--- src/rtl/regfile_pkg.sv ---
// Shared defaults and helpers for the 2-read/1-write register file with scoreboard.
package regfile_pkg;

  localparam int unsigned DEFAULT_DATA_W = 32;
  localparam int unsigned DEFAULT_ADDR_W = 5;
  localparam int unsigned ZERO_ADDR      = 0;

  function automatic int unsigned nregs(input int unsigned addr_w);
    return 32'd1 << addr_w;
  endfunction

endpackage

--- src/rtl/regfile_scoreboard.sv ---
// Pending-write scoreboard: claims set a bit, writes clear it, re-claims of a
// still-pending register raise a one-cycle conflict pulse.
module regfile_scoreboard
  import regfile_pkg::*;
#(
  parameter  int unsigned ADDR_W   = DEFAULT_ADDR_W,
  parameter  int unsigned ZERO_REG = 1,
  localparam int unsigned NREGS    = nregs(ADDR_W)
) (
  input  logic              clk,
  input  logic              rst,
  input  logic              wr_en,
  input  logic [ADDR_W-1:0] wr_addr,
  input  logic              claim_en,
  input  logic [ADDR_W-1:0] claim_addr,
  output logic [NREGS-1:0]  pending,
  output logic              claim_conflict
);

  logic [NREGS-1:0] pending_q, pending_d;
  logic             conflict_q, conflict_d;
  logic             wr_ok, claim_ok;

  assign wr_ok    = wr_en    && !((ZERO_REG != 0) && (wr_addr    == ADDR_W'(ZERO_ADDR)));
  assign claim_ok = claim_en && !((ZERO_REG != 0) && (claim_addr == ADDR_W'(ZERO_ADDR)));

  // Clear first, then set, so a same-cycle claim beats the retiring write.
  always_comb begin
    pending_d  = pending_q;
    conflict_d = 1'b0;
    if (wr_ok) begin
      pending_d[wr_addr] = 1'b0;
    end
    if (claim_ok) begin
      pending_d[claim_addr] = 1'b1;
      conflict_d = pending_q[claim_addr] && !(wr_ok && (wr_addr == claim_addr));
    end
  end

  always_ff @(posedge clk or posedge rst) begin
    if (rst) begin
      pending_q  <= '0;
      conflict_q <= 1'b0;
    end else begin
      pending_q  <= pending_d;
      conflict_q <= conflict_d;
    end
  end

  assign pending        = pending_q;
  assign claim_conflict = conflict_q;

endmodule

--- src/rtl/regfile_2r1w_sb.sv ---
// Register file, two registered read ports and one write port, with optional
// write-to-read bypass, hardwired zero register and a pending-write scoreboard.
module regfile_2r1w_sb
  import regfile_pkg::*;
#(
  parameter  int unsigned DATA_W   = DEFAULT_DATA_W,
  parameter  int unsigned ADDR_W   = DEFAULT_ADDR_W,
  parameter  int unsigned ZERO_REG = 1,
  parameter  int unsigned BYPASS   = 1,
  localparam int unsigned NREGS    = nregs(ADDR_W)
) (
  input  logic              clk,
  input  logic              rst,
  input  logic              rd_en,
  input  logic [ADDR_W-1:0] rd_addr1,
  input  logic [ADDR_W-1:0] rd_addr2,
  output logic [DATA_W-1:0] rd_data1,
  output logic [DATA_W-1:0] rd_data2,
  output logic              rd_valid,
  output logic              busy1,
  output logic              busy2,
  input  logic              wr_en,
  input  logic [ADDR_W-1:0] wr_addr,
  input  logic [DATA_W-1:0] wr_data,
  input  logic              claim_en,
  input  logic [ADDR_W-1:0] claim_addr,
  output logic              claim_conflict,
  output logic [NREGS-1:0]  pending
);

  logic [DATA_W-1:0] mem_q [NREGS];
  logic [DATA_W-1:0] mem_d [NREGS];
  logic [DATA_W-1:0] rdata_q [2];
  logic [DATA_W-1:0] rdata_d [2];
  logic [1:0]        busy_q, busy_d;
  logic              rd_valid_q, rd_valid_d;
  logic [ADDR_W-1:0] raddr [2];
  logic              wr_ok;

  assign raddr[0] = rd_addr1;
  assign raddr[1] = rd_addr2;
  assign wr_ok    = wr_en && !((ZERO_REG != 0) && (wr_addr == ADDR_W'(ZERO_ADDR)));

  regfile_scoreboard #(
    .ADDR_W   (ADDR_W),
    .ZERO_REG (ZERO_REG)
  ) u_scoreboard (
    .clk            (clk),
    .rst            (rst),
    .wr_en          (wr_en),
    .wr_addr        (wr_addr),
    .claim_en       (claim_en),
    .claim_addr     (claim_addr),
    .pending        (pending),
    .claim_conflict (claim_conflict)
  );

  always_comb begin
    mem_d = mem_q;
    if (wr_ok) begin
      mem_d[wr_addr] = wr_data;
    end
  end

  // Busy after a bypassed write is only the same-cycle claim of a new writer.
  always_comb begin
    logic is_zero, wr_hit, claim_hit;
    rdata_d    = rdata_q;
    busy_d     = busy_q;
    rd_valid_d = rd_en;
    is_zero    = 1'b0;
    wr_hit     = 1'b0;
    claim_hit  = 1'b0;
    for (int p = 0; p < 2; p++) begin
      is_zero   = (ZERO_REG != 0) && (raddr[p] == ADDR_W'(ZERO_ADDR));
      wr_hit    = (BYPASS != 0) && wr_en && (wr_addr == raddr[p]);
      claim_hit = claim_en && (claim_addr == raddr[p]);
      if (rd_en) begin
        if (is_zero) begin
          rdata_d[p] = '0;
          busy_d[p]  = 1'b0;
        end else if (wr_hit) begin
          rdata_d[p] = wr_data;
          busy_d[p]  = claim_hit;
        end else begin
          rdata_d[p] = mem_q[raddr[p]];
          busy_d[p]  = pending[raddr[p]];
        end
      end
    end
  end

  always_ff @(posedge clk or posedge rst) begin
    if (rst) begin
      mem_q      <= '{default: '0};
      rdata_q    <= '{default: '0};
      busy_q     <= '0;
      rd_valid_q <= 1'b0;
    end else begin
      mem_q      <= mem_d;
      rdata_q    <= rdata_d;
      busy_q     <= busy_d;
      rd_valid_q <= rd_valid_d;
    end
  end

  assign rd_data1 = rdata_q[0];
  assign rd_data2 = rdata_q[1];
  assign busy1    = busy_q[0];
  assign busy2    = busy_q[1];
  assign rd_valid = rd_valid_q;

endmodule

--- config.mk ---
export PLATFORM = asap7
export DESIGN_NAME = regfile_2r1w_sb
export DESIGN_NICKNAME = d
export VERILOG_FILES = /design/src/rtl/regfile_pkg.sv /design/src/rtl/regfile_scoreboard.sv /design/src/rtl/regfile_2r1w_sb.sv
export SDC_FILE = /design/constraint.sdc
export NUM_CORES = 2
export LEC_CHECK = 0
export ABC_CLOCK_PERIOD_IN_PS = 3990
export BUFFER_PORTS_ARGS = -buffer_cell BUFx2_ASAP7_75t_R
export CELL_PAD_IN_SITES_DETAIL_PLACEMENT = 1
export CELL_PAD_IN_SITES_GLOBAL_PLACEMENT = 1
export CORE_UTILIZATION = 55
export CORNER = BC
export DETAILED_ROUTE_END_ITERATION = 16
export GPL_ROUTABILITY_DRIVEN = 0
export GPL_TIMING_DRIVEN = 0
export PLACE_DENSITY_LB_ADDON = 0.1
export SKIP_CTS_REPAIR_TIMING = 1
export SLEW_MARGIN = 0
export SYNTH_ARGS = -nofsm -noshare
export SYNTH_HDL_FRONTEND = slang
export SYNTH_SLANG_ARGS = --single-unit
--- constraint.sdc ---
# times in ps, capacitances in fF
create_clock -name clk -period 3990 [get_ports clk]
set_input_delay 798 -clock clk [delete_from_list [all_inputs] [get_ports clk]]
set_output_delay 798 -clock clk [all_outputs]
set_load 2 [all_outputs]
# After elaboration in Yosys (flattened, before gate mapping)
# Cells that the tools add are included.
# W data, S select, Z words.
# op_classes
n_bitwise	6
eq_ne	5
order_cmp	10
muxes	30
n_reduce_logical	18
# ops
operator	count
$bwmux W1024	1
$mux W32	11
$bmux W32 S5	2
$demux W32 S5	1
$and A32 B32 Y32	1
$not A32 Y32	1
$or A32 B32 Y32	1
$eq A5 B5 Y1	5
$lt A5 B6 Y1 const B	4
$logic_not A5 Y1	4
$ge A6 B6 Y1 const B	3
$not A5 Y6	3
$bmux W1 S5	3
$logic_and A1 B1 Y1	11
$demux W1 S5	2
$ge A5 B1 Y1 const B	2
$mux W1	10
$lt A6 B1 Y1 const B	1
$logic_not A1 Y1	3
# word_totals
output_inout_bits	100
wordCells	107
in_bits	57
ff_bits	1124

# Logic depth before layout (Yosys ltp)
# depth
ltp_word	9
mapped_depth	11
depth_no_buf	7

# Hierarchy
# From an unflattened synthesis, not the netlist that was laid out.
# hier_totals
cells_unflattened	7577
area_unflattened_um2	1012.231
# by_module_without_submodules
mod	n_inst	cells_per_inst	seq_area_each_um2	area_per_inst_um2
regfile_2r1w_sb	1	7333	401.446	981.394
regfile_scoreboard	1	244	12.131	30.837

# Least setup slack after synthesis
# Ideal clock, no wire load.
# synth_path
path_type	input-to-reg
start	in rd_addr1[0]
end	reg rdata_q, in the netlist rd_data1[1]
arrival_time_ps	984.2
setup_time_ps	14.7
path_slack_ps	2991.1
n_path_buf	4
required_time_ps	3975.3
cell_stages	11
path_cell_list	BUFx6f > BUFx6f > BUFx4f > BUFx3 > AND2x2 > AO21x1 > AO22x1 > OR4x1 > OAI21x1 > AO22x1 > AO21x1
# synth_between
elab_chain_cells	6
elab_cells_between_ends	9
cone_classes	eq/ne (1); mux (5); bitwise (1); reduce/logical (2)
# synth_lines
item	line	text
start, declared	regfile_2r1w_sb.sv:15	input logic [ADDR_W-1:0] rd_addr1,
$not A5 Y6 (implied by the code)	regfile_2r1w_sb.sv:86	rdata_d[p] = mem_q[raddr[p]];
$bmux W32 S5	regfile_2r1w_sb.sv:86	
$mux W32 (implied by the code) (2 in series)	regfile_2r1w_sb.sv:86	
$mux W32	regfile_2r1w_sb.sv:82	end else if (wr_hit) begin
$mux W32 (*)	regfile_2r1w_sb.sv:79	if (is_zero) begin
end signal, assigned	regfile_2r1w_sb.sv:101	rdata_q <= rdata_d;
end, declared	regfile_2r1w_sb.sv:33	logic [DATA_W-1:0] rdata_q [2];
# Mark *: on every way between the ends. The rest lies on a longest branch, timed or not. The select of a mux whose other input is x is not followed.
# A chain may end at the register's enable or synchronous reset.

# Final worst setup path
# layout_path
start	in rd_addr1[1]
end	reg rdata_q, in the netlist rd_data1[24]
# The elaborated chain is that of the path after synthesis.

==> impl_metrics.toml <==
[sta]
worst-slew-pin-transition_ps = 180
unrepaired_setup_endpoints_after_global_routing = "false"
setup_tns_ps = 0
report.final.setup_viol = 0
hold_violations = 0
worst_slew_margin_rel_pct = 43.7
post-route-period-util_pct = 27.4
worst_hold_slack_ps = 45.5
setup_slack_ps = 2897
worst_clock_skew_ps = 11.1
final-max-slew-violation-count = 0
fmax_ghz = 0.915
post-route-min-period_ps = 1093

[final_layout]
antennaDiodeCount = 0
layout-area-overhead-vs-synth_pct = 10.7
post_route_cells_drive_above_1_share_pct = 35.6
final_nets = 9082
utilization_pct = 61.3
fin_area_mm2 = 0.00112
nFillCells = 13800
finish.cell_count_without_fillers = 9464

[worst_setup_path]
r2r_slack_ps = 3742
bufs_and_invs_on_worst_path = 4
crit_path_start_kind = "primary input"
crit_path_top_delay_cell = "NAND2x1_ASAP7_75t_R"
crit-reg2reg-launch = "mem_q[536]$_DFFE_PP0P_"
cell_seen_most_often_among_critical_path_stages = "BUFx2_ASAP7_75t_R"
worstPathRequired_ps = 4067
worstPathCellList = "BUFx2 -> INVx2 -> BUFx2 -> BUFx2 -> NAND2x1 -> OAI21x1 -> OA222x2 -> AND4x1 -> OR3x1 -> AO222x2"
timing.rr.end = "rd_data1[24]$_DFFE_PP0P_"
reg2regPathDepth = 6
max_stage_delay_ps = 73
critical_path_peak_fanout = 10
setup.worst_path.class = "in2reg"
cp.depth = 10
critical-path-top-delay-family = "simple AND/OR/NAND/NOR gates"
timing.critical_path.to_type = "flip-flop"
worstPathArrival_ps = 1170

[yosys]
ys_types = 38
synth.yosys.seq_area_share_pct = 40.9
synth_compound_gate_area_share_pct = 30.4
synth_comb_area_leader = "compound AO/OA/AOI/OAI gates"
synth-seq-cells = 1091
post_synth_and_or_nand_nor_area_fraction_pct = 19.7
ys.warnings.count = 1
syn-cell-area_mm2 = 0.00101
post_synth_xor_area_fraction_pct = 0.285
post_synth.cell_area_avg_um2 = 0.131
syn-instance-count = 7708
synthAdderAreaFrac_pct = 0

[grt]
global_route_wire_length_before_repair_mm = 77.0
number_of_global_route_vias_before_repair = 82900
grt_use_total_pct = 35.6
grt-ovfl-total = 0
pin_count_of_the_biggest_net_entering_global_routing = 63

[floorplan]
io_pins = 157
core-area_mm2 = 0.00183
die-area_mm2 = 0.00202
floorplan.rows = 158
die_w_um = 44.9
die_y_um = 44.9
floorplan.initialDensity_pct = 55.4

[pwr]
power.static_leakage_nw = 594
max-vdd-ir-drop_mv = 0.930
totalPowerFinal_mw = 1.49
p_per_area_mw_per_mm2 = 1330

[clock_tree]
number_of_buffers_created_by_cts = 57
clock_path_buffers = 3
clock-root-buffer = "BUFx16f_ASAP7_75t_R"
number_of_clock_sinks = 1091
worst_setup_hold_path_clk_slew_ps = 16
cts_tree = "done"
htree_levels = 2
insertion_delay_ps = 88

[run_status]
result_of_the_run = "finished, final reports clean"

[detailed_routing]
wl_m2_mm = 12.4
m3_length_mm = 23.5
drc_errors = 0
vias_per_cell = 11.5
detailedRoute.firstIterationViolations = 5902
detail_route.wirelength_mm = 62.7
wl_cell_um = 6.63
routed-wl-m4_mm = 15.6
detail-route-antenna-nets = 0
drt_pre_antenna_iters = 8
route.vias.total = 108000

[hold_path]
min_path_cells = 1
min_to = "mem_q[273]$_DFFE_PP0P_"
hold_path_class = "reg2reg"
holdCritStartpoint = "mem_q[273]$_DFFE_PP0P_"

[placement]
place_inst = 9362
dp_hpwl_mm = 46.1
dp_slack_ps = 2865
number_of_input_and_output_port_buffers_inserted = 147
area_after_detailed_placement_mm2 = 0.00109

[flow_run]
cap_viol_max_count = 0
flip-flops by register name, indices dropped and copies added, names as in the netlist:
name,count
u_scoreboard.claim_conflict,1
mem_q,992
rd_data2,32
u_scoreboard.pending,31
busy_q,2
rd_data1,32
rd_valid,1
Yosys cell counts (all sizes together):
master | n | share of area (%)
NAND2 | 1456 | 13
DFFASRHQN | 1091 | 41
OA21 | 1044 | 11
OA211 | 863 | 9.9
BUF | 801 | 5.9
AO21 | 662 | 5.7
INV | 653 | 2.8
OR3 | 389 | 3.4
AND2 | 137 | 1.2
AND3 | 105 | 0.91
NOR2 | 90 | 0.78
AO221 | 85 | 1.2
OAI21 | 63 | 0.73
AO32 | 46 | 0.53
OR2 | 35 | 0.30
AO222 | 34 | 0.59
AOI21 | 27 | 0.31
AND4 | 26 | 0.26
AO22 | 18 | 0.23
OR4 | 17 | 0.17
AO33 | 12 | 0.17
XNOR2 | 10 | 0.16
OA222 | 9 | 0.16
AOI22 | 8 | 0.12
XOR2 | 8 | 0.13
OR5 | 7 | 0.081
AOI221 | 4 | 0.081
NOR3 | 2 | 0.032
AND5 | 1 | 0.012
AOI211 | 1 | 0.017
OA33 | 1 | 0.014
OAI22 | 1 | 0.014
TIEHI | 1 | 0.0043
TIELO | 1 | 0.0043
cell usage in the layout, fill, tap and decap left out, types with 35 or more instances in the layout:
| master | synthesis | layout |
|---|---|---|
| INVx1_ASAP7_75t_R | 652 | 651 |
| DFFASRHQNx1_ASAP7_75t_R | 1091 | 1091 |
| AO32x1_ASAP7_75t_R | 46 | 46 |
| TIEHIx1_ASAP7_75t_R | 1 | 1091 |
| BUFx3_ASAP7_75t_R | 62 | 62 |
| OR2x2_ASAP7_75t_R | 35 | 35 |
| AO21x1_ASAP7_75t_R | 662 | 662 |
| OA211x2_ASAP7_75t_R | 863 | 863 |
| AND2x2_ASAP7_75t_R | 137 | 137 |
| OAI21x1_ASAP7_75t_R | 63 | 63 |
| BUFx24_ASAP7_75t_R | 0 | 52 |
| BUFx2_ASAP7_75t_R | 727 | 877 |
| NOR2x1_ASAP7_75t_R | 90 | 90 |
| OA21x2_ASAP7_75t_R | 1044 | 1044 |
| NAND2x1_ASAP7_75t_R | 1456 | 1456 |
| AND3x1_ASAP7_75t_R | 105 | 105 |
| AO221x1_ASAP7_75t_R | 85 | 85 |
| OR3x1_ASAP7_75t_R | 389 | 389 |
worst max-delay path by stage:
| stage | endpoint | start |
|---|---|---|
| 6_report | rd_data1[24]$_DFFE_PP0P_ | rd_addr1[1] |
| 5_1_grt | rd_data1[24]$_DFFE_PP0P_ | rd_addr1[1] |
| 4_1_cts | rd_data1[24]$_DFFE_PP0P_ | rd_addr1[1] |
| 3_5_place_dp | rd_data1[24]$_DFFE_PP0P_ | rd_addr1[1] |
| 3_3_place_gp | mem_q[11]$_DFFE_PP0P_ | rst |
| 2_1_floorplan | busy_q[0]$_DFFE_PP0P_ | rst |
kinds of logic after synthesis:
family,after synthesis
xor+xnor,18
simple gates,2265
compound gates,2878
flops,1091
other cells,2
buf+inv,1454
worst register-to-register path, stage delays in order, from the launching register on:
cell and delay [ps]:
DFFASRHQNx1_ASAP7_75t_R 63, NAND2x1_ASAP7_75t_R 11, OA211x2_ASAP7_75t_R 29, OR5x1_ASAP7_75t_R 34
AND4x1_ASAP7_75t_R 23, OR3x1_ASAP7_75t_R 41, AO222x2_ASAP7_75t_R 40
routing by layer:
layer | GRT usage [%] | part of all wire (%) | up-vias
M7 | 1.15 | 0.54 | -
M6 | 5.41 | 4.1 | 203
M5 | 26.1 | 13 | 1865
M4 | 33.0 | 25 | 6144
M3 | 57.9 | 37 | 17600
M2 | 59.7 | 20 | 54500
M1 | - | - | 28100
final cells by class:
class	count	area (um^2)	area share (%)
buffer	801	60.0	5.36
clock buffer	75	27.5	2.46
clock inverter	27	3.59	0.320
inverter	653	28.6	2.56
multi-input combinational	5161	509	45.5
sequential	1091	414	36.9
tap	396	11.5	1.03
tie	1092	47.8	4.27
timing repair buffer	168	17.5	1.56
report_power, final:
part	total, mW	switching [mW]	internal, mW
clock	0.379	0.167	0.212
sequential	0.578	0.0872	0.490
combinational	0.531	0.280	0.251
total	1.49	0.534	0.953
(Power assumes the default switching activity.)
